### src/rtl/divider_arbiter.sv
// -----------------------------------------------------------------------------
// divider_arbiter
// Shares one iterative binary divider among NUM_REQ requesters. Requests are
// granted round-robin, operands are captured at grant, obviously bad
// operations (divide-by-zero, quotient wider than 8 bits) are answered
// without engaging the divider, and a watchdog aborts a divider that never
// reports done. Every answer carries the requester index and a 2-bit status.
//
// Ports
//   clk, reset        clock (posedge) and synchronous active-high reset
//   req_valid_i       per-requester request level, held until granted
//   req_dividend_i    packed 16-bit dividends, requester i at [16*i +: 16]
//   req_divisor_i     packed 16-bit divisors, same packing
//   req_ready_o       one-hot, one-cycle grant
//   resp_valid_o      response valid, held until resp_ready_i
//   resp_ready_i      response consumer ready
//   resp_id_o         index of the requester being answered
//   resp_quotient_o   8-bit quotient, 8'hFF on any error
//   resp_status_o     00 ok, 01 divide-by-zero, 10 overflow, 11 timeout
//   div_enable_o      one-cycle start pulse to the divider
//   div_dividend_o    captured dividend, stable from grant to next grant
//   div_divisor_o     captured divisor, stable from grant to next grant
//   div_quotient_i    divider quotient
//   div_done_i        divider done pulse
// -----------------------------------------------------------------------------
module divider_arbiter #(
    parameter int NUM_REQ = 4,
    parameter int TIMEOUT = 32,
    localparam int IDW = $clog2(NUM_REQ),
    localparam int CW  = $clog2(TIMEOUT + 1)
) (
    input  logic                    clk,
    input  logic                    reset,
    input  logic [NUM_REQ-1:0]      req_valid_i,
    input  logic [16*NUM_REQ-1:0]   req_dividend_i,
    input  logic [16*NUM_REQ-1:0]   req_divisor_i,
    output logic [NUM_REQ-1:0]      req_ready_o,
    output logic                    resp_valid_o,
    input  logic                    resp_ready_i,
    output logic [IDW-1:0]          resp_id_o,
    output logic [7:0]              resp_quotient_o,
    output logic [1:0]              resp_status_o,
    output logic                    div_enable_o,
    output logic [15:0]             div_dividend_o,
    output logic [15:0]             div_divisor_o,
    input  logic [7:0]              div_quotient_i,
    input  logic                    div_done_i
);

    typedef enum logic [1:0] {
        IDLE  = 2'b00,
        ISSUE = 2'b01,
        WAIT  = 2'b10,
        RESP  = 2'b11
    } state_t;

    localparam logic [1:0] ST_OK  = 2'b00;
    localparam logic [1:0] ST_DBZ = 2'b01;
    localparam logic [1:0] ST_OVF = 2'b10;
    localparam logic [1:0] ST_TMO = 2'b11;

    state_t               state_q,         state_d;
    logic [IDW-1:0]       rr_ptr_q,        rr_ptr_d;
    logic [NUM_REQ-1:0]   req_ready_q,     req_ready_d;
    logic                 resp_valid_q,    resp_valid_d;
    logic [IDW-1:0]       resp_id_q,       resp_id_d;
    logic [7:0]           resp_quotient_q, resp_quotient_d;
    logic [1:0]           resp_status_q,   resp_status_d;
    logic                 div_enable_q,    div_enable_d;
    logic [15:0]          div_dividend_q,  div_dividend_d;
    logic [15:0]          div_divisor_q,   div_divisor_d;
    logic [CW-1:0]        wait_cnt_q,      wait_cnt_d;

    logic                 found_s;
    logic                 hit_s;
    logic [IDW-1:0]       grant_s;
    logic [IDW:0]         idx_s;
    logic [IDW-1:0]       next_rr_s;
    logic [15:0]          sel_dividend_s;
    logic [15:0]          sel_divisor_s;
    logic                 div_zero_s;
    logic                 div_ovf_s;

    // Round-robin search: first valid requester at or above rr_ptr, with wrap.
    always_comb begin
        found_s = 1'b0;
        hit_s   = 1'b0;
        grant_s = '0;
        idx_s   = '0;
        for (int k = 0; k < NUM_REQ; k++) begin
            idx_s   = {1'b0, rr_ptr_q} + (IDW+1)'(k);
            idx_s   = (idx_s >= (IDW+1)'(NUM_REQ)) ? (idx_s - (IDW+1)'(NUM_REQ)) : idx_s;
            hit_s   = req_valid_i[idx_s[IDW-1:0]] && !found_s;
            grant_s = hit_s ? idx_s[IDW-1:0] : grant_s;
            found_s = found_s | hit_s;
        end
    end

    // Operand selection and screening for the candidate grant.
    always_comb begin
        sel_dividend_s = req_dividend_i[{grant_s, 4'b0000} +: 16];
        sel_divisor_s  = req_divisor_i[{grant_s, 4'b0000} +: 16];
        next_rr_s      = (grant_s == IDW'(NUM_REQ - 1)) ? '0 : (grant_s + IDW'(1));
        div_zero_s     = (sel_divisor_s == 16'h0000);
        // Quotient fits in 8 bits only while dividend < divisor * 256.
        div_ovf_s      = ({8'h00, sel_dividend_s} >= {sel_divisor_s, 8'h00});
    end

    // Next-state and registered-output logic.
    always_comb begin
        state_d         = state_q;
        rr_ptr_d        = rr_ptr_q;
        req_ready_d     = '0;
        resp_valid_d    = resp_valid_q;
        resp_id_d       = resp_id_q;
        resp_quotient_d = resp_quotient_q;
        resp_status_d   = resp_status_q;
        div_enable_d    = 1'b0;
        div_dividend_d  = div_dividend_q;
        div_divisor_d   = div_divisor_q;
        wait_cnt_d      = wait_cnt_q;
        case (state_q)
            IDLE: begin
                if (found_s) begin
                    req_ready_d            = '0;
                    req_ready_d[grant_s]   = 1'b1;
                    rr_ptr_d               = next_rr_s;
                    resp_id_d              = grant_s;
                    div_dividend_d         = sel_dividend_s;
                    div_divisor_d          = sel_divisor_s;
                    if (div_zero_s) begin
                        state_d         = RESP;
                        resp_valid_d    = 1'b1;
                        resp_quotient_d = 8'hFF;
                        resp_status_d   = ST_DBZ;
                    end else if (div_ovf_s) begin
                        state_d         = RESP;
                        resp_valid_d    = 1'b1;
                        resp_quotient_d = 8'hFF;
                        resp_status_d   = ST_OVF;
                    end else begin
                        // Enable register rises with ISSUE so the pulse covers exactly that cycle.
                        state_d         = ISSUE;
                        div_enable_d    = 1'b1;
                    end
                end else begin
                    state_d = IDLE;
                end
            end
            ISSUE: begin
                state_d    = WAIT;
                wait_cnt_d = '0;
            end
            WAIT: begin
                if (div_done_i) begin
                    state_d         = RESP;
                    resp_valid_d    = 1'b1;
                    resp_quotient_d = div_quotient_i;
                    resp_status_d   = ST_OK;
                    wait_cnt_d      = '0;
                end else if ((wait_cnt_q + CW'(1)) == CW'(TIMEOUT)) begin
                    state_d         = RESP;
                    resp_valid_d    = 1'b1;
                    resp_quotient_d = 8'hFF;
                    resp_status_d   = ST_TMO;
                    wait_cnt_d      = '0;
                end else begin
                    wait_cnt_d = wait_cnt_q + CW'(1);
                end
            end
            RESP: begin
                if (resp_ready_i) begin
                    state_d      = IDLE;
                    resp_valid_d = 1'b0;
                end else begin
                    state_d      = RESP;
                end
            end
            default: begin
                state_d      = IDLE;
                resp_valid_d = 1'b0;
            end
        endcase
    end

    // State and output registers with synchronous reset.
    always_ff @(posedge clk) begin
        if (reset) begin
            state_q         <= IDLE;
            rr_ptr_q        <= '0;
            req_ready_q     <= '0;
            resp_valid_q    <= 1'b0;
            resp_id_q       <= '0;
            resp_quotient_q <= 8'h00;
            resp_status_q   <= 2'b00;
            div_enable_q    <= 1'b0;
            div_dividend_q  <= 16'h0000;
            div_divisor_q   <= 16'h0000;
            wait_cnt_q      <= '0;
        end else begin
            state_q         <= state_d;
            rr_ptr_q        <= rr_ptr_d;
            req_ready_q     <= req_ready_d;
            resp_valid_q    <= resp_valid_d;
            resp_id_q       <= resp_id_d;
            resp_quotient_q <= resp_quotient_d;
            resp_status_q   <= resp_status_d;
            div_enable_q    <= div_enable_d;
            div_dividend_q  <= div_dividend_d;
            div_divisor_q   <= div_divisor_d;
            wait_cnt_q      <= wait_cnt_d;
        end
    end

    assign req_ready_o     = req_ready_q;
    assign resp_valid_o    = resp_valid_q;
    assign resp_id_o       = resp_id_q;
    assign resp_quotient_o = resp_quotient_q;
    assign resp_status_o   = resp_status_q;
    assign div_enable_o    = div_enable_q;
    assign div_dividend_o  = div_dividend_q;
    assign div_divisor_o   = div_divisor_q;

endmodule

### config.mk
export PLATFORM = ihp-sg13g2
export DESIGN_NAME = divider_arbiter
export DESIGN_NICKNAME = d
export VERILOG_FILES = /design/src/rtl/divider_arbiter.sv
export SDC_FILE = /design/constraint.sdc
export NUM_CORES = 1
export LEC_CHECK = 0
export ABC_CLOCK_PERIOD_IN_PS = 2850
export BUFFER_PORTS_ARGS = -buffer_cell sg13g2_buf_2
export CAP_MARGIN = 10
export CORE_ASPECT_RATIO = 0.75
export CORE_UTILIZATION = 40
export DETAILED_ROUTE_END_ITERATION = 12
export PLACE_DENSITY = 0.69
export SLEW_MARGIN = 25
export SYNTH_ARGS = -nofsm -noshare
export SYNTH_HDL_FRONTEND = slang
export SYNTH_SLANG_ARGS = --single-unit
### constraint.sdc
create_clock -name clk -period 2.85 [get_ports clk]
set_input_delay 0.57 -clock clk [delete_from_list [all_inputs] [get_ports clk]]
set_output_delay 0.57 -clock clk [all_outputs]
set_load 0.03 [all_outputs]
# [Word-level counts from Yosys, hierarchy flattened]
# Cells that the tools add are included.
[classes] bitwise_logic=5 shifts=2 n_eq_ne=9 reduce_logical=17 magnitude_cmp=11 mux=48 add_sub_neg=9
[ops] cell="indexed part select 64 x 7 -> 16 bit" count=2
[ops] cell="2-to-1 mux 8 bit" count=5
[ops] cell="2-to-1 mux 2 bit" count=19
[ops] cell=">= comparator 16 x 24 -> 1 bit" count=1
[ops] cell="zero test 16 bit" count=1
[ops] cell="case mux 8 bit (2 select lines)" count=1
[ops] cell="less-than comparator 2 x 3 -> 1 bit (second input constant)" count=5
[ops] cell="2-to-1 mux 1 bit" count=12
[ops] cell="2-to-1 mux 6 bit" count=2
[ops] cell="case mux 6 bit (2 select lines)" count=1
[ops] cell=">= comparator 3 bit (second input constant)" count=3
[ops] cell="binary-select mux 1 bit (select 2 bit)" count=4
[ops] cell="case mux 2 bit (4 select lines)" count=1
[ops] cell="subtractor 2 x 1 -> 2 bit (second input constant)" count=4
[ops] cell="adder 2 x 2 -> 3 bit (second input constant)" count=2
[ops] cell="adder 6 x 1 -> 6 bit (second input constant)" count=1
[ops] cell="== test 2 bit (second input constant)" count=3
[ops] cell="== test 6 bit (second input constant)" count=1
[ops] cell="inequality test 3 bit (second input constant)" count=2
[ops] cell="AND reduction 5 bit" count=1
[ops] cell="logical AND 1 bit" count=4
[ops] cell="inequality test 2 bit (second input constant)" count=2
[ops] cell="case mux 2 bit (2 select lines)" count=1
[ops] cell="AND reduction 4 bit" count=1
[ops] cell="other kinds (16)" count=22
[totals] wordCells=112 reg_bits=60 output_inout_bits=50

# [Logic depth before layout (Yosys ltp)]
# Gate-level depths: netlist of run 1.
[depth] ltp_word=19 mapped_depth=14 ltp_nobuf=10

# [Least setup slack after synthesis of run 1]
# Ideal clock, no wire load.
[synth_path] path_type="input to register" startpoint="input req_valid_i[0]" endpoint="register resp_status_q[0], in the netlist resp_status_o[0]" path_buffers=2 setup_slack_ns=0.566 cell_stages=11 setup_time_ns=0.119 t_arrival_ns=2.165 t_required_ns=2.731 path_cell_list="mux2_1 a221oi_1 buf_4 buf_8 mux4_1 nor4_1 and2_1 o21ai_1 a221oi_1 mux2_1 or2_1"
[synth_between] elab_chain_cells=16
[synth_lines] item="from (decl)" line_no="34" source="input logic [NUM_REQ-1:0] req_valid_i,"
[synth_lines] item="branches (longest 16 deep; another with indexed part select 64 x 7 -> 16 bit)"
[synth_lines] item="to (signal assigned)" line_no="207" source="resp_status_q <= resp_status_d;"
[synth_lines] item="to (decl)" line_no="68" source="logic [1:0] resp_status_q, resp_status_d;"
# Several ways; the timed one is not identified. The select of a mux whose other input is x is not followed.
# A chain may end at the register's enable or synchronous reset.

# [Final worst setup path of run 1]
[layout_path] startpoint="input req_valid_i[2]" endpoint="register resp_quotient_q[6], in the netlist resp_quotient_o[6]"
[layout_between] elab_chain_cells=16
[layout_lines] item="branches (longest 16 deep; another with indexed part select 64 x 7 -> 16 bit)"
[layout_lines] item="to (signal assigned)" line_no="206" source="resp_quotient_q <= resp_quotient_d;"
[layout_lines] item="to (decl)" line_no="67" source="logic [7:0] resp_quotient_q, resp_quotient_d;"
# Several ways; the timed one is not identified. The select of a mux whose other input is x is not followed.

==> metrics.md, run 1 <==
| Metric | Value |
|---|---|
| Status | `complete, but fails checks` |
| Failing checks | `max-fanout violations` |
| Peak VDD IR | `between 6 and 7 mV` |
| Crit path required time | `3000 ps` |
| Routed vias | `3614` |
| Tapcells | `0` |
| Post-CTS Setup Bufs | `0` |
| IO Count | `slightly below 200` |
| Port Buffers | `193` |
| WHS | `284 ps` |
| CTS Buf Count | `17` |
| # fillers | `921` |
| Final cell count without fillers | `676` |
| Final GP Congestion | `0.620` |
| Reg power frac | `between 40% and 50%` |
| 1st-pass router iterations | `4` |
| Clk sinks | `60` |
| Max Root-Sink Buffers | `2` |
| Metal4 routed WL | `roughly 380 um` |
| Post-Syn Area per Cell | `17.4 um2` |
| Overall Global Routing Usage | `under 10%` |
| Net Sw Power | `0.743 mW` |
| Multi-input logic area | `0.00332 mm2` |
| Synthesized area | `0.00685 mm2` |
| DRC | `0` |
| Hold Vio Cnt, Final | `0` |
| Die area | `0.0276 mm2` |
| Crit Path Max Fanout | `8` |
| Total power | `between 3 and 4 mW` |
| Number of DRC markers in iteration 0 | `185` |
| First-pass GRT wire length | `27500 um` |
| Sw Share | `a little under a quarter` |
| Worst Setup Path Type | `in -> reg` |
| Reg2reg start | `rr_ptr_q[1]` |
| Fin area | `0.00979 mm2` |
| CP Launch Type | `input pin` |
| Worst reg2reg path depth | `12` |
| Die Y | `148 um` |
| Core Box Area | `0.0165 mm2` |
| Routed WL | `between 15000 and 20000 um` |
| WL/cell | `27.0 um` |
| Worst reg2reg path endpoint | `resp_quotient_o[6]` |
| Final setup violating endpoints | `0` |
| CP Capture Type | `flop` |
| Hpwl dp | `15700 um` |
| Pwr/cell area | `330 mW/mm2` |
| Register area | `0.00294 mm2` |
| Area growth syn-to-layout | `43.0%` |
| Wl on Metal2 | `between 9000 and 10000 um` |
| Clock Skews | `4.07 ps` |
| Synth unique cells | `28` |
| Setup crit start | `req_valid_i[2]` |
| Chip Width | `186 um` |
| Static Leak | `481 nW` |
| Synth Instances | `393` |
| Final Net Count | `818` |
| Ys Warns | `1` |
| FF+latch count, synth | `60` |
| Initial Util | `41.4%` |
| Comb pwr share | `24.0%` |
| Initial antenna violation count | `0` |
| Post-DP Area | `0.00902 mm2` |
| Post-DR vias/cell | `roughly 5.3` |
| Clock root cell | `buf_8` |
| CTS tree | `done` |
| WP data arrival | `2770 ps` |
| Row count | `29` |
| Clock Latency Late Sink | `approximately 290 ps` |
| CTS clk-pin slew, worst paths | `30 ps` |
| Rel. slew slack | `between 80% and 90%` |
| Pin count of the biggest net entering global routing | `17` |
| RSZ-0062 raised after global routing | `false` |
| H-tree levels | `4` |
| Worst hold path depth | `2` |
| Vias in the first global route | `slightly above 4000` |
| Fmax achieved | `381 MHz` |
| Reg2reg setup slack | `around 300 ps` |
| ANT nets after route | `0` |
| Most frequent cells in the layout | `196 x buf_2, 73 x nand2_1, 60 x dfrbpq_1, 60 x tiehi, 59 x a21oi_1` |
| Post-CTS sizing | `0` |
| Max Cap Viol | `0` |
| Fraction of layout cells with a size suffix above 1 | `between 30% and 40%` |
| Placed Cells | `roughly 660` |
| Int Pwr | `2.49 mW` |
| Clk pwr share | `35.5%` |
| Cts hold-fix bufs | `0` |
| Worst Tran Pin Value | `374 ps` |
| Commonest non-fill, non-tap cell in the layout | `buf_2` |
| Metal3 routed WL | `8450 um` |
| Slew Limit Fails | `0` |
| Hold Crit Class | `reg -> reg` |
| Max-fanout violation count | `1` |
| Seq/Total Area, Yosys | `about 43%` |
| Final min period | `2620 ps` |
| Antenna cells | `0` |
| Final period util | `92.0%` |
| Gr ovfl total | `0` |
| Crit path to | `resp_quotient_o[6]` |
-- synth_stat cells (all sizes together) --
master	instances	share of area, %
a21o	1	0.19
a21oi	59	7.8
a221oi	7	1.5
a22oi	1	0.16
and2	4	0.53
and3	2	0.37
buf	30	5.4
dfrbpq	60	43
inv	38	3.0
mux2	3	0.80
mux4	34	19
nand2	73	7.7
nand2b	6	0.80
nand3	2	0.27
nand3b	2	0.37
nand4	3	0.48
nor2	23	2.4
nor2b	6	0.80
nor3	8	1.1
nor4	6	0.95
o21ai	20	2.7
or2	2	0.27
tiehi	1	0.11
xnor2	1	0.21
xor2	1	0.21
-- final cells by class --
type | count | area share [%]
Clock buffer | 17 | 7.65
Clock inverter | 4 | 0.222
Inverter | 38 | 2.11
Multi-Input combinational cell | 264 | 33.9
Sequential cell | 60 | 30.0
Tie cell | 60 | 4.45
Timing Repair Buffer | 233 | 21.6
-- worst max-delay path, stage by stage --
cell      delay (ps)
buf_2             70
mux2_1           120
a221oi_1         300
buf_8            190
buf_2            120
mux4_1           200
a22oi_1          110
and2_1           100
a221oi_1         210
a221oi_1         150
buf_1            150
o21ai_1          330
a21oi_1          150
-- worst min path at each step --
stage	from	endpoint	slack, ps
after floorplan	wait_cnt_q[5]	wait_cnt_q[5]	260
after CTS	wait_cnt_q[5]	wait_cnt_q[5]	290
after detailed placement	wait_cnt_q[5]	wait_cnt_q[5]	270
after global routing	resp_quotient_o[3]	resp_quotient_o[3]	300
after global placement	wait_cnt_q[5]	wait_cnt_q[5]	270
final	resp_quotient_o[5]	resp_quotient_o[5]	280
-- power by group through the flow --
stage / registers [mW] / logic [mW] / clock network (mW)
CTS: 1.31 / 0.780 / 1.16
detailed placement: 1.32 / 0.778 / 0
floorplan: 1.39 / 0.470 / 0
finish: 1.31 / 0.777 / 1.15
global route: 1.32 / 0.842 / 1.20
global placement: 1.31 / 0.761 / 0
-- layer usage --
metal	GRT usage, %	part of all wire (%)
Metal3	15.0	46
Metal2	20.7	52
Metal4	0.211	2.1
Metal5	0	0
-- registers in the layout, summed over array words and instances, names as in the netlist, 4 cells and up --
register	count
div_dividend_o	16
div_divisor_o	16
resp_quotient_o	8
wait_cnt_q	6
req_ready_o	4
-- per-stage QoR --
| step | utilization (%) | setup slack [ps] | TNS [ps] |
|---|---|---|---|
| 2_1_floorplan | - | 566 | 0 |
| 3_3_place_gp | 54.6 | 18.0 | 0 |
| 3_5_place_dp | 54.6 | -63.3 | -355 |
| 4_1_cts | 59.3 | 243 | 0 |
| 5_1_grt | 59.3 | 63.1 | 0 |
| 6_report | 59.3 | 227 | 0 |
-- cells by family after synthesis --
| logic type | count (synthesis) | share of synthesized area, % |
|---|---|---|
| mux | 37 | 19.7 |
| compound gates | 88 | 12.3 |
| simple gates | 137 | 16.1 |
| flops | 60 | 42.9 |
| buf+inv | 68 | 8.45 |
| xor+xnor | 2 | 0.424 |
| other cells | 1 | 0.106 |
No activity file was read; power rests on OpenSTA's default activity.
==> inputs of run 2 (changes only) <==
==> constraint.sdc (replaced) <==
create_clock -name clk -period 2.85 [get_ports clk]
set_input_delay 0.4275 -clock clk [delete_from_list [all_inputs] [get_ports clk]]
set_output_delay 0.4275 -clock clk [all_outputs]
set_load 0.03 [all_outputs]
==> run 2 against run 1 <==
  * The flow still finishes with violations (max-fanout violations)
  * Non-clock buffer count decreased by 4
  * Wire length increased by 1.2%
  * Maximum frequency is 1.3% higher
  * Clock skew increased by 8.7 ps
  * Sequential share of layout area grew 0.15 points
  * Cell area down 0.50%
  * Global-route usage up 0.16 points
  * Via count is 0.28% lower
  * Clock-buffer cell count unchanged
  * Clock power about the same
  * Critical path depth unchanged
  * Critical path type unchanged
==> metrics.md, run 2 (synthesis results as in run 1) <==
| Metric | Value |
|---|---|
| CP Capture Type | `flop` |
| Chip Width | `around 190 um` |
| Post-CTS sizing | `0` |
| Setup WS post-layout | `260 ps` |
| Row count | `29` |
| Fraction of layout cells with a size suffix above 1 | `32.4%` |
| Post-DR vias/cell | `5.36` |
| Antenna cells | `0` |
| IO Count | `approximately 190` |
| Most frequent cells in the layout | `198 x buf_2, 73 x nand2_1, 60 x dfrbpq_1, 60 x tiehi, 59 x a21oi_1` |
| DRC | `0` |
| Pin count of the biggest net entering global routing | `17` |
| CP Launch Type | `input pin` |
| Die area | `~0.028 mm2` |
| Final setup violating endpoints | `0` |
| Max Cap Viol | `0` |
| Status | `complete, but fails checks` |
| Worst path cell trace | `buf_2, nor2b_1, a221oi_1, nor2b_1, buf_8, buf_2, mux4_1, nor4_1, and2_1, o21ai_1, a221oi_1, o21ai_1, a21oi_1` |
| Pwr/cell area | `332 mW/mm2` |
| DP Worst Slack | `-55.1 ps` |
| Peak VDD IR | `about 7.3 mV` |
| Routed vias | `approximately 3600` |
| Port Buffers | `193` |
| Metal2 GRT Util | `between 20% and 30%` |
| Area growth syn-to-layout | `42.3%` |
| Hpwl dp | `15700 um` |
| Cts hold-fix bufs | `0` |
| Clock Skews | `about 13 ps` |
| CTS Buf Count | `17` |
| Post-DP Area | `0.00897 mm2` |
| Gr ovfl total | `0` |
| Crit Path Max Fanout | `8` |
| Slew Limit Fails | `0` |
| Worst Setup Path Type | `in -> reg` |
| Hold Vio Cnt, Final | `0` |
| Rel. slew slack | `83.0%` |
| Hold Crit Class | `reg -> reg` |
| WL/cell | `27.5 um` |
| Routed WL | `18500 um` |
| Max Root-Sink Buffers | `2` |
| Commonest non-fill, non-tap cell in the layout | `buf_2` |
| GRT Max-Usage Layer | `Metal2` |
| 1st-pass router iterations | `4` |
| Clk sinks | `60` |
| CTS tree | `done` |
| Initial antenna violation count | `0` |
| Clock root cell | `buf_8` |
| Final min period | `2590 ps` |
| Vias in the first global route | `approximately 4000` |
| Max-fanout violation count | `1` |
| First-pass GRT wire length | `~28000 um` |
| ANT nets after route | `0` |
| Crit path required time | `3010 ps` |
| Overall Global Routing Usage | `9.01%` |
| Final GP Congestion | `0.634` |
| Core Box Area | `0.0165 mm2` |
| Die Y | `148 um` |
| Clock Latency Late Sink | `between 200 and 300 ps` |
| Final Net Count | `814` |
| Number of DRC markers in iteration 0 | `142` |
| Initial Util | `between 40 and 50%` |
| Worst Tran Pin Value | `427 ps` |
| H-tree levels | `4` |
| Static Leak | `487 nW` |
| Final period util | `between 90% and 100%` |
| Fin area | `roughly 0.0097 mm2` |
| Global-route Metal3 utilization | `15.0%` |
| Worst path slowest cell | `nor2b_1` |
| CTS clk-pin slew, worst paths | `30 ps` |
| WP data arrival | `2750 ps` |
| Metal4 Track Usage GR | `0%` |
| Failing checks | `max-fanout violations` |
| Largest stage delay, worst path | `340 ps` |
| Tapcells | `0` |
| Post-CTS Setup Bufs | `0` |
| Fmax achieved | `approximately 390 MHz` |
| RSZ-0062 raised after global routing | `false` |
## run 2: cell types whose count changed in the layout (fill, tap and decap cells not counted)
cell,delta
buf_4,-1
buf_2,+2
buf_1,-4
buf_8,-1
## run 2: where the power goes
group	internal, mW	total, mW	switching, mW
Sequential	1.27	1.31	0.0333
Clock	0.842	1.15	0.309
Combinational	0.374	0.774	0.400
Total	2.49	3.23	0.743
## run 2: final cells by class
cell class              count  area [um2]
inverters                  38         207
clock buffers              17         749
tie cells                  60         435
clock inverters             4        21.8
flip-flops and latches     60        2940
fillers                   914        6780
multi-input cells         264        3320
repair buffers            229        2070
## run 2: critical path: cells and delay by family
kind | cells | cell delay (ps)
AO/OA/AOI/OAI | 5 | 920
buffers and inverters | 3 | 380
AND/OR/NAND/NOR | 4 | 850
multiplexers | 1 | 170
## run 2: path summary, 6_finish.rpt
check	startpoint	endpoint	slack (ps)	cells past startpoint
max	req_valid_i[2]	resp_quotient_o[2]	260	13
min	wait_cnt_q[5]	wait_cnt_q[5]	280	2
max reg2reg	rr_ptr_q[1]	resp_quotient_o[2]	280	11
min reg2reg	wait_cnt_q[5]	wait_cnt_q[5]	280	2
## run 2: per-layer routing
| layer | part of all wire (%) | wire length, um | vias up |
|---|---|---|---|
| Metal5 | 0 | 0 | - |
| Metal4 | 0.98 | 181 | 0 |
| Metal3 | 46 | 8570 | 45 |
| Metal2 | 53 | 9730 | 1611 |
| Metal1 | - | - | 1948 |
## run 2: stage by stage
step / power, mW / std cells / utilization [%] / hold slack, ps / setup TNS [ps]
after floorplan: 1.86 / 452 / - / 255 / 0
after global placement: 2.07 / 651 / 54.3 / 271 / 0
after detailed placement: 2.09 / 651 / 54.3 / 268 / -345
after CTS: 3.25 / 672 / 59.0 / 268 / 0
after global routing: 3.36 / 672 / 59.0 / 270 / 0
final: 3.23 / 672 / 59.0 / 276 / 0
